$ cat config.mk
export PLATFORM = ihp-sg13g2
export DESIGN_NAME = pwm_deadtime
export DESIGN_NICKNAME = d
export VERILOG_FILES = /design/src/rtl/pwm_deadtime.sv
export SDC_FILE = /design/constraint.sdc
export NUM_CORES = 1
export LEC_CHECK = 0
export ABC_AREA = 1
export BUFFER_PORTS_ARGS = -buffer_cell sg13g2_buf_2
export CAP_MARGIN = 20
export CORE_AREA = 18 18 99 102
export CTS_CLUSTER_SIZE = 5
export DETAILED_ROUTE_END_ITERATION = 6
export DIE_AREA = 0 0 117 120
export MAX_ROUTING_LAYER = Metal4
export PLACE_DENSITY = 0.77
export SLEW_MARGIN = 25
export SYNTH_ARGS = -nofsm -noshare
export SYNTH_HDL_FRONTEND = slang
export SYNTH_SLANG_ARGS = --single-unit
$ cat constraint.sdc
create_clock -name clk -period 2.7 [get_ports clk]
set_input_delay 0.81 -clock clk [delete_from_list [all_inputs] [get_ports clk]]
set_output_delay 0.81 -clock clk [all_outputs]
set_load 0.02 [all_outputs]
$ cat src/rtl/pwm_deadtime.sv
// Dead-time insertion for one half-bridge leg: turns a single pwm request into a
// complementary hs/ls pair with a programmable both-off gap, fault latch and entry counter.
//
// state   | meaning
// DT_HS   | both off, waiting out dead time before high side
// HS_ON   | high side driven
// DT_LS   | both off, waiting out dead time before low side
// LS_ON   | low side driven
// FAULT   | both off, latched until fault_clr with fault_in low
module pwm_deadtime #(
  parameter int DT_W  = 8,
  parameter int CNT_W = 16
) (
  input  logic             clk,
  input  logic             rst,
  input  logic             pwm_in,
  input  logic [DT_W-1:0]  dt_cycles,
  input  logic             fault_in,
  input  logic             fault_clr,
  output logic             hs,
  output logic             ls,
  output logic             fault_latched,
  output logic [CNT_W-1:0] sw_cnt
);

  typedef enum logic [2:0] {
    S_DT_HS = 3'd0,
    S_HS_ON = 3'd1,
    S_DT_LS = 3'd2,
    S_LS_ON = 3'd3,
    S_FAULT = 3'd4
  } state_t;

  state_t          state, state_nxt;
  logic [DT_W-1:0] cnt, cnt_nxt;
  logic [DT_W-1:0] dt_eff;
  logic [DT_W-1:0] cnt_cur;
  logic            sw_inc;

  assign dt_eff = (dt_cycles == '0) ? DT_W'(1) : dt_cycles;

  // cnt resets to 0 so the reset load needs no data-dependent async value;
  // a zero count in a dead state means "first dead cycle after reset".
  assign cnt_cur = (cnt == '0) ? dt_eff : cnt;

  always_comb begin
    state_nxt = state;
    cnt_nxt   = cnt;
    sw_inc    = 1'b0;
    if (fault_in) begin
      state_nxt = S_FAULT;
    end else begin
      case (state)
        S_HS_ON: begin
          if (!pwm_in) begin
            state_nxt = S_DT_LS;
            cnt_nxt   = dt_eff;
          end
        end
        S_LS_ON: begin
          if (pwm_in) begin
            state_nxt = S_DT_HS;
            cnt_nxt   = dt_eff;
          end
        end
        S_DT_HS: begin
          if (!pwm_in) begin
            state_nxt = S_LS_ON;
          end else if (cnt_cur == DT_W'(1)) begin
            state_nxt = S_HS_ON;
            sw_inc    = 1'b1;
          end else begin
            cnt_nxt = cnt_cur - DT_W'(1);
          end
        end
        S_DT_LS: begin
          // the high side was off for the whole interval, so an abort goes straight on
          if (pwm_in) begin
            state_nxt = S_HS_ON;
            sw_inc    = 1'b1;
          end else if (cnt_cur == DT_W'(1)) begin
            state_nxt = S_LS_ON;
          end else begin
            cnt_nxt = cnt_cur - DT_W'(1);
          end
        end
        S_FAULT: begin
          if (fault_clr) begin
            state_nxt = pwm_in ? S_DT_HS : S_DT_LS;
            cnt_nxt   = dt_eff;
          end
        end
        default: begin
          state_nxt = S_DT_LS;
          cnt_nxt   = dt_eff;
        end
      endcase
    end
  end

  always_ff @(posedge clk or posedge rst) begin
    if (rst) begin
      state <= S_DT_LS;
      cnt   <= '0;
    end else begin
      state <= state_nxt;
      cnt   <= cnt_nxt;
    end
  end

  // outputs decoded from the next state so each is a plain flop
  always_ff @(posedge clk or posedge rst) begin
    if (rst) begin
      hs            <= 1'b0;
      ls            <= 1'b0;
      fault_latched <= 1'b0;
      sw_cnt        <= '0;
    end else begin
      hs            <= (state_nxt == S_HS_ON);
      ls            <= (state_nxt == S_LS_ON);
      fault_latched <= (state_nxt == S_FAULT);
      if (sw_inc) sw_cnt <= sw_cnt + CNT_W'(1);
    end
  end

  a_no_overlap: assert property (@(posedge clk) disable iff (rst) !(hs && ls));

endmodule

==> results.json, run 1 <==
{
  "place_inst": 270,
  "grt-ovfl-total": 0,
  "r2r_end": "sw_cnt[4]",
  "synth_nets": 246,
  "powerDensity_nw_per_um2": 380.9,
  "hold_violations": 0,
  "setup_violations": 0,
  "setup_slack_ns": 0.6809,
  "synth-seq-area-share_pct": 44.64,
  "clock_latency_ns": 0.21,
  "synth_cells": 233,
  "final_cell_mix": "nand2_1 (59), buf_2 (31), inv_1 (30)",
  "fp.coreArea_um2": 6401,
  "wl_per_cell_um": 18.55,
  "r2r.worst_path.cells": 13,
  "syn2layout_area_growth_pct": 13.63,
  "rsz0062_at_grt": "false",
  "postCtsSetupBuffers": 0,
  "ys_top_cells_by_area": "dfrbpq_1 (45%), nand2_1 (13%), nor2_1 (6.4%)",
  "yosys.cell_types.count": 23,
  "hpwlAfterDp_mm": 4.194,
  "taps": 0,
  "antenna_found_initial": 0,
  "clock_skew_ns": 0.003402,
  "tns_ns": 0,
  "arrival_ns": 2.11,
  "slowest_delay_ns": 0.18,
  "cp_slowest_cell": "nand3_1",
  "utilization_pct": 56.49,
  "cp_cell_sequence": "buf_2, nor2_1, nand2_1, nor2_1, nor2_1, nor2_2, nor2_2, nor2_2, nand3_1, nand2_1, nand2_2, buf_1, buf_1, o21ai_1",
  "cts_resized": 0,
  "routed_wl_mm": 5.231,
  "finalCriticalPeriod_ns": 2.019,
  "die_w_um": 117,
  "final_common_cell": "nand2_1",
  "rr_startpoint": "cnt[0]",
  "fmax_mhz": 495.3,
  "p_leak_nw": 186.4,
  "cts_tree": "done",
  "hold_path_end": "sw_cnt[12]",
  "first_pass_iters": 4,
  "globalplace.congestion": 0.5919,
  "drc": 0,
  "cp-start-kind": "input port",
  "nets": 294,
  "post-place-ws_ns": 0.4687,
  "hold_class": "reg -> reg",
  "num_vias": 1508,
  "grt_pass1_vias": 1554,
  "worst-setup-path-type": "in -> reg",
  "max_cap_violations": 0,
  "grt_usage_pct": 7.910,
  "design.portCount": 32,
  "synth_top_cell_area_share_pct": 44.64,
  "detail-route-antenna-nets": 0,
  "die_area_um2": 14040,
  "drv_fanout": 0,
  "fillCellCount": 383,
  "avgSynthCellArea_um2": 13.66,
  "status": "finished clean",
  "timing.final.crit_share_pct": 74.78,
  "numPortBuffers": 31,
  "drive_gt1_share_pct": 19.15,
  "relSlewSlack_pct": 87.02,
  "drt-initial-drc-count": 98,
  "holdBufCountCts": 0,
  "path_clk_slew_ns": 0.04,
  "reg2reg_slack_ns": 0.95,
  "power_mw": 1.377,
  "grt_pass1_wl_mm": 8.884,
  "drv_slew": 0,
  "worstSetupEndpointType": "flop",
  "vias_per_cell": 5.348,
  "num_rows": 21,
  "num_antenna_cells": 0,
  "grt_max_degree": 9,
  "worstHoldStart": "sw_cnt[12]",
  "cts.sinks": 29,
  "cts_root_buf": "buf_4",
  "worstPathRequired_ns": 2.79,
  "ir_worst_vdd_uv": 2277,
  "critical_path.max_fanout": 8,
  "holdPathStages": 2,
  "start_util_pct": 49.72,
  "synth_area_leader_cell": "dfrbpq_1",
  "ys_seq_elements": 29,
  "stdcell_count": 282,
  "tightest_slew_ns": 0.3256,
  "clock_path_buffers": 2,
  "yosysWarnings": 1,
  "cts_buffers": 9,
  "die_y_um": 120,
  "synth_area_um2": 3182,
  "htree_levels": 3
}
[logic make-up (layout without fill, tap and decap cells)]
kind of cell           after synthesis  count (layout)  share of synthesized area (%)
AND/OR/NAND/NOR                    117             117                          29.25
flip-flops                          29              29                          44.64
buffers and inverters               33              82                          7.184
XOR/XNOR                            17              17                          7.754
AO/OA/AOI/OAI                       37              37                          11.17
[synthesized netlist by cell type]
master,n
nand2_1,59
dfrbpq_1,29
nor2_1,28
inv_1,27
o21ai_1,20
xnor2_1,14
a21oi_1,11
nand3_1,7
nor2_2,7
nand2b_1,5
nor2b_1,5
a22oi_1,3
buf_4,3
nand2_2,3
xor2_1,3
a21oi_2,2
a21o_1,1
buf_1,1
buf_8,1
inv_2,1
nand4_1,1
nor3_1,1
nor3_2,1
[state kept, by name, indices dropped and copies added (netlist names)]
name           flops
cnt                8
fault_latched      1
hs                 1
ls                 1
state              2
sw_cnt            16
[worst max-delay path by stage]
stage / startpoint / endpoint / slack [ns] / depth (start not counted)
global route: dt_cycles[1] / sw_cnt[4] / 0.47 / 14
global placement: dt_cycles[1] / sw_cnt[5] / 0.49 / 14
finish: dt_cycles[1] / sw_cnt[4] / 0.68 / 14
detailed placement: dt_cycles[4] / sw_cnt[4] / 0.47 / 14
CTS: dt_cycles[1] / sw_cnt[4] / 0.69 / 14
floorplan: dt_cycles[7] / cnt[3] / 0.93 / 11
[layout make-up]
| cell class | instances | area, um2 | area share (%) |
|---|---|---|---|
| Clock buffer | 9 | 130.6 | 3.613 |
| Clock inverter | 3 | 16.33 | 0.4516 |
| Inverter | 28 | 154.2 | 4.265 |
| Multi-Input combinational cell | 171 | 1533 | 42.40 |
| Sequential cell | 29 | 1421 | 39.29 |
| Timing Repair Buffer | 42 | 361.1 | 9.985 |
[worst max-delay path: cells and delay by family]
| kind | cells | cell delay [ns] |
|---|---|---|
| compound gates | 1 | 0.11 |
| buf+inv | 3 | 0.38 |
| simple gates | 10 | 0.82 |
[power by group]
part	switching, mW	internal [mW]	total (mW)
combinational	0.194	0.145	0.339
clock	0.103	0.125	0.228
sequential	0.0763	0.735	0.811
[through the flow]
step / hold slack (ns) / instance area, um2
after floorplan: 0.2770 / 3182
after global placement: 0.2876 / 3469
after detailed placement: 0.3032 / 3469
after CTS: 0.3096 / 3616
after global routing: 0.3297 / 3616
final: 0.3069 / 3616
[routing by layer]
metal   wire length, um  vias up  track usage, %  part of all wire, %
Metal1                -      853               -                    -
Metal4              102        0               0                  1.9
Metal5                0        -               -                    0
Metal2             2999      635           15.39                   57
Metal3             2130       20           8.222                   41
(Power assumes the default switching activity.)
==> inputs of run 2 (changes only) <==
--- a/config.mk
+++ b/config.mk
@@ -13,7 +13,7 @@
 export DETAILED_ROUTE_END_ITERATION = 6
 export DIE_AREA = 0 0 117 120
 export MAX_ROUTING_LAYER = Metal4
-export PLACE_DENSITY = 0.77
+export PLACE_DENSITY = 0.8
 export SLEW_MARGIN = 25
 export SYNTH_ARGS = -nofsm -noshare
 export SYNTH_HDL_FRONTEND = slang
==> constraint.sdc (replaced) <==
create_clock -name clk -period 1.7 [get_ports clk]
set_input_delay 0.51 -clock clk [delete_from_list [all_inputs] [get_ports clk]]
set_output_delay 0.51 -clock clk [all_outputs]
set_load 0.02 [all_outputs]
==> results.json, run 2 (same netlist as run 1, synthesis figures left out) <==
{
  "design.portCount": 32,
  "r2r.worst_path.cells": 12,
  "cts_root_buf": "buf_4",
  "p_leak_nw": 186.2,
  "rr_startpoint": "cnt[0]",
  "wl_per_cell_um": 18.18,
  "tns_ns": 0,
  "crit_top_cell": "nor2_2",
  "powerDensity_nw_per_um2": 597.5,
  "arrival_ns": 1.59,
  "drv_fanout": 0,
  "hpwlAfterDp_mm": 4.250,
  "antenna_found_initial": 0,
  "holdBufCountCts": 0,
  "detail-route-antenna-nets": 0,
  "power_mw": 2.191,
  "grt_pass1_vias": 1472,
  "nets": 299,
  "hold_path_end": "sw_cnt[14]",
  "setup_slack_ns": 0.1874,
  "place_inst": 274,
  "num_antenna_cells": 0,
  "status": "finished clean",
  "cp-start-kind": "flop",
  "num_vias": 1488,
  "largest_register": "sw_cnt",
  "htree_levels": 3,
  "clock_path_buffers": 2,
  "clock_skew_ns": 0.004299,
  "fmax_mhz": 661.1,
  "final_cell_mix": "nand2_1 (59), buf_2 (35), inv_1 (30)",
  "die_w_um": 117,
  "hold_class": "reg -> reg",
  "ir_worst_vdd_uv": 10750,
  "routed_wl_mm": 5.217,
  "drv_slew": 0,
  "path_delay_family": "simple AND/OR/NAND/NOR gates",
  "top_regs": "sw_cnt: 16 flops, cnt: 8 flops, state: 2 flops",
  "post-place-ws_ns": 0.02061,
  "cts_resized": 0,
  "max_cap_violations": 0,
  "drive_gt1_share_pct": 20.56,
  "largest_register_ffs": 16,
  "path_buf_inv": 2,
  "final_common_cell": "nand2_1",
  "relSlewSlack_pct": 91.62,
  "syn2layout_area_growth_pct": 15.22,
  "globalplace.congestion": 0.5966,
  "hold_violations": 0,
  "vias_per_cell": 5.185,
  "tightest_slew_ns": 0.2102,
  "postCtsSetupBuffers": 0,
  "utilization_pct": 57.28,
  "num_rows": 21,
  "clock_latency_ns": 0.21,
  "grt_pass1_wl_mm": 8.452,
  "taps": 0,
  "r2r_end": "sw_cnt[2]",
  "grt_usage_pct": 7.662,
  "cts_buffers": 9,
  "slowest_delay_ns": 0.22,
  "stdcell_count": 287,
  "worst-setup-path-type": "reg -> reg",
  "timing.final.crit_share_pct": 88.98,
  "worstHoldStart": "sw_cnt[14]",
  "finalCriticalPeriod_ns": 1.513,
  "first_pass_iters": 4,
  "fp.coreArea_um2": 6401,
  "cts.sinks": 29,
  "drt-initial-drc-count": 92,
  "cp_cell_sequence": "nor2_1, nand2_1, nor2_2, inv_2, nor2_2, nor2_2, nor2_2, nand3_1, nand2_1, nand2_2, buf_1, o21ai_1",
  "critical_path.max_fanout": 8,
  "worstPathRequired_ns": 1.78,
  "hold_ws_ns": 0.3016,
  "die_area_um2": 14040,
  "stdcell_area_um2": 3667,
  "start_util_pct": 49.72,
  "worstSetupEndpointType": "flop",
  "numPortBuffers": 31,
  "drc": 0,
  "setup_violations": 0,
  "cp_slowest_cell": "dfrbpq_1",
  "rsz0062_at_grt": "false",
  "path_clk_slew_ns": 0.04,
  "reg2reg_slack_ns": 0.19,
  "die_y_um": 120,
  "grt-ovfl-total": 0,
  "holdPathStages": 2,
  "grt_max_degree": 9,
  "cts_tree": "done",
  "placed_area_um2": 3513
}
[run 2: cell count changes in the layout (fill, tap and decap cells not counted)]
cell and change:
buf_4 +1, buf_2 +4
[run 2: worst reg2reg max path: stages (launching register included)]
cell	delay [ns]
dfrbpq_1	0.22
nor2_1	0.08
nand2_1	0.10
nor2_2	0.20
inv_2	0.06
nor2_2	0.08
nor2_2	0.05
nor2_2	0.06
nand3_1	0.12
nand2_1	0.07
nand2_2	0.11
buf_1	0.13
o21ai_1	0.11
[run 2: final cells by class]
| class | instances | area (um2) |
|---|---|---|
| clock buffer | 9 | 130.6 |
| clock inverter | 3 | 16.33 |
| fill | 373 | 2734 |
| inverter | 28 | 154.2 |
| multi-input combinational | 171 | 1533 |
| sequential | 29 | 1421 |
| timing repair buffer | 47 | 411.9 |
[run 2: where the power goes]
group	internal, mW	switching [mW]	total, mW
clock	0.198	0.155	0.354
combinational	0.235	0.311	0.547
sequential	1.17	0.123	1.29
total	1.60	0.590	2.19
[run 2: worst max-delay path by stage]
stage                       startpoint    endpoint  cells past startpoint
after floorplan           dt_cycles[7]      cnt[3]                     11
after global placement    dt_cycles[4]      cnt[4]                     14
after detailed placement  dt_cycles[1]  sw_cnt[11]                     13
after CTS                    sw_cnt[0]  sw_cnt[15]                     11
after global routing            cnt[3]   sw_cnt[3]                     12
final                           cnt[0]   sw_cnt[2]                     12
[run 2: per-layer routing]
| metal | global-route usage [%] | wire, um | up-vias | share of wire, % |
|---|---|---|---|---|
| Metal5 | - | 0 | - | 0 |
| Metal4 | 0 | 109 | 0 | 2.1 |
| Metal3 | 7.995 | 2206 | 26 | 42 |
| Metal2 | 14.86 | 2901 | 604 | 56 |
| Metal1 | - | - | 858 | - |
==> inputs of run 3 (changes only) <==
--- a/config.mk
+++ b/config.mk
@@ -5,13 +5,14 @@
 export SDC_FILE = /design/constraint.sdc
 export NUM_CORES = 1
 export LEC_CHECK = 0
-export ABC_AREA = 1
+export ABC_CLOCK_PERIOD_IN_PS = 1700
 export BUFFER_PORTS_ARGS = -buffer_cell sg13g2_buf_2
 export CAP_MARGIN = 20
 export CORE_AREA = 18 18 99 102
 export CTS_CLUSTER_SIZE = 5
 export DETAILED_ROUTE_END_ITERATION = 6
 export DIE_AREA = 0 0 117 120
+export HOLD_SLACK_MARGIN = 0.06
 export MAX_ROUTING_LAYER = Metal4
 export PLACE_DENSITY = 0.8
 export SLEW_MARGIN = 25
==> results.json, run 3 <==
{
  "status": "finished clean",
  "synth_area_leader_cell": "dfrbpq_1",
  "placed_area_um2": 3593,
  "synth-seq-area-share_pct": 44.87,
  "clock_path_buffers": 2,
  "fmax_mhz": 636.3,
  "slowest_delay_ns": 0.25,
  "cts_tree": "done",
  "yosysWarnings": 1,
  "worst-setup-path-type": "in -> reg",
  "timing.final.crit_share_pct": 92.45,
  "routed_wl_mm": 5.604,
  "max_cap_violations": 0,
  "ys_top_cells_by_area": "dfrbpq_1 (45%), xnor2_1 (7.3%), a21oi_1 (4.3%)",
  "critical_path.max_fanout": 8,
  "synth_commonest_cells": "dfrbpq_1 (29), nor2_1 (17), xnor2_1 (16), a21oi_1 (15)",
  "hpwlAfterDp_mm": 4.521,
  "grt_max_degree": 9,
  "cts_buffers": 9,
  "num_vias": 1523,
  "fillCellCount": 354,
  "antenna_found_initial": 0,
  "syn2layout_area_growth_pct": 18.11,
  "globalplace.congestion": 0.6022,
  "ir_worst_vdd_uv": 7420,
  "path_clk_slew_ns": 0.03,
  "p_leak_nw": 183.3,
  "hold_class": "reg -> reg",
  "r2r.worst_path.cells": 8,
  "largest_register": "sw_cnt",
  "crit_top_cell": "buf_2",
  "grt_pass1_wl_mm": 9.028,
  "wl_per_cell_um": 21.23,
  "rsz0062_at_grt": "false",
  "power.share.clock_pct": 18.0,
  "die_y_um": 120,
  "fp.coreArea_um2": 6401,
  "utilization_pct": 58.42,
  "hold_violations": 0,
  "numPortBuffers": 31,
  "synth_area_um2": 3166,
  "drive_gt1_share_pct": 18.18,
  "start_util_pct": 49.46,
  "cts.sinks": 29,
  "synth_ff_type": "dfrbpq_1",
  "num_antenna_cells": 0,
  "combPwrFrac_pct": 22.2,
  "grt-ovfl-total": 0,
  "synth_top_cell_area_share_pct": 44.87,
  "arrival_ns": 1.67,
  "powerDensity_nw_per_um2": 530.9,
  "hold_ws_ns": 0.2811,
  "drv_slew": 0,
  "grt_pass1_vias": 1543,
  "first_pass_iters": 4,
  "yosys.cell_types.count": 29,
  "tightest_slew_ns": 0.3295,
  "grt_usage_pct": 7.992,
  "num_rows": 21,
  "largest_register_ffs": 16,
  "cp_cell_sequence": "buf_2, or3_2, and2_1, a221oi_1, buf_2, and4_1, buf_1, nand2_1, xnor2_1",
  "setup_violations": 0,
  "top_regs": "sw_cnt: 16 flops, cnt: 8 flops, state: 2 flops",
  "die_w_um": 117,
  "internal_power_mw": 1.479,
  "final_common_cell": "buf_2",
  "cp_slowest_cell": "and4_1",
  "drc": 0,
  "holdBufCountCts": 0,
  "htree_levels": 3,
  "ys_seq_elements": 29,
  "switching_share_pct": 25.51,
  "clock_latency_ns": 0.21,
  "clock_skew_ns": 0.004317,
  "cts_root_buf": "buf_4",
  "yosysMostFrequentCell": "dfrbpq_1",
  "detail-route-antenna-nets": 0,
  "drt-initial-drc-count": 94,
  "taps": 0,
  "power.switching_mw": 0.5064,
  "cts_resized": 0,
  "worstSetupEndpointType": "flop",
  "die_area_um2": 14040,
  "vias_per_cell": 5.769,
  "drv_fanout": 0,
  "p_seq_share_pct": 59.8,
  "design.portCount": 32,
  "cp-start-kind": "input port",
  "relSlewSlack_pct": 86.86,
  "place_inst": 252,
  "holdPathStages": 1,
  "avgSynthCellArea_um2": 15.99,
  "worstPathRequired_ns": 1.79,
  "stdcell_count": 264,
  "finalCriticalPeriod_ns": 1.572,
  "postCtsSetupBuffers": 0,
  "stdcell_area_um2": 3739,
  "nets": 276,
  "synth_nets": 211,
  "final_cell_mix": "buf_2 (33), dfrbpq_1 (29), buf_1 (24)",
  "synth_cells": 198
}
[run 3: cell families (layout without fill, tap and decap cells)]
group / Yosys count / after routing / share of synthesized area [%]
flops: 29 / 29 / 44.87
compound gates: 36 / 36 / 11.92
xor+xnor: 19 / 19 / 8.711
mux: 2 / 2 / 1.146
buf+inv: 13 / 79 / 3.496
simple gates: 99 / 99 / 29.86
[run 3: path summary, 6_finish.rpt]
path                              start          to  slack, ns
hold / removal               sw_cnt[15]  sw_cnt[15]       0.28
setup reg to reg                 cnt[1]   sw_cnt[3]       0.15
setup / recovery           dt_cycles[6]   sw_cnt[3]       0.13
min in group asynchronous           rst   sw_cnt[2]       0.62
max in group asynchronous           rst  sw_cnt[13]       0.81
hold reg to reg              sw_cnt[15]  sw_cnt[15]       0.28
[run 3: through the flow]
stage	setup WS, ns	TNS [ns]	power, mW
final	0.1283	0	1.985
after global placement	-0.05542	-0.2115	1.623
after detailed placement	-0.09188	-0.4801	1.635
after CTS	0.1313	0	1.992
after global routing	0.02027	0	2.090
after floorplan	0.08217	0	1.486
[run 3: power groups by stage]
stage               combinational, mW  clock (mW)  sequential (mW)
floorplan                       0.306           0             1.18
global placement                0.428           0             1.20
detailed placement              0.435           0             1.20
CTS                             0.439       0.365             1.19
global route                    0.493       0.390             1.21
finish                          0.440       0.357             1.19
[run 3: layout make-up]
type / count / area, um2 / share of cell area (%)
multi-input cells: 156 / 1635 / 43.72
clock buffers: 9 / 130.6 / 3.493
clock inverters: 3 / 16.33 / 0.4367
inverters: 9 / 48.99 / 1.310
repair buffers: 58 / 488.1 / 13.05
flip-flops and latches: 29 / 1421 / 37.99
[run 3: layer usage]
layer / GRT usage (%) / vias up / wire length (um)
Metal1: - / 856 / -
Metal2: 15.67 / 655 / 3293
Metal3: 8.222 / 12 / 2259
Metal4: 0 / 0 / 50
Metal5: - / - / 0
[run 3: critical path: cells and delay by family]
family	cells	cell delay, ns
buffers and inverters	3	0.32
AO/OA/AOI/OAI	1	0.14
AND/OR/NAND/NOR	4	0.60
XOR/XNOR	1	0.09
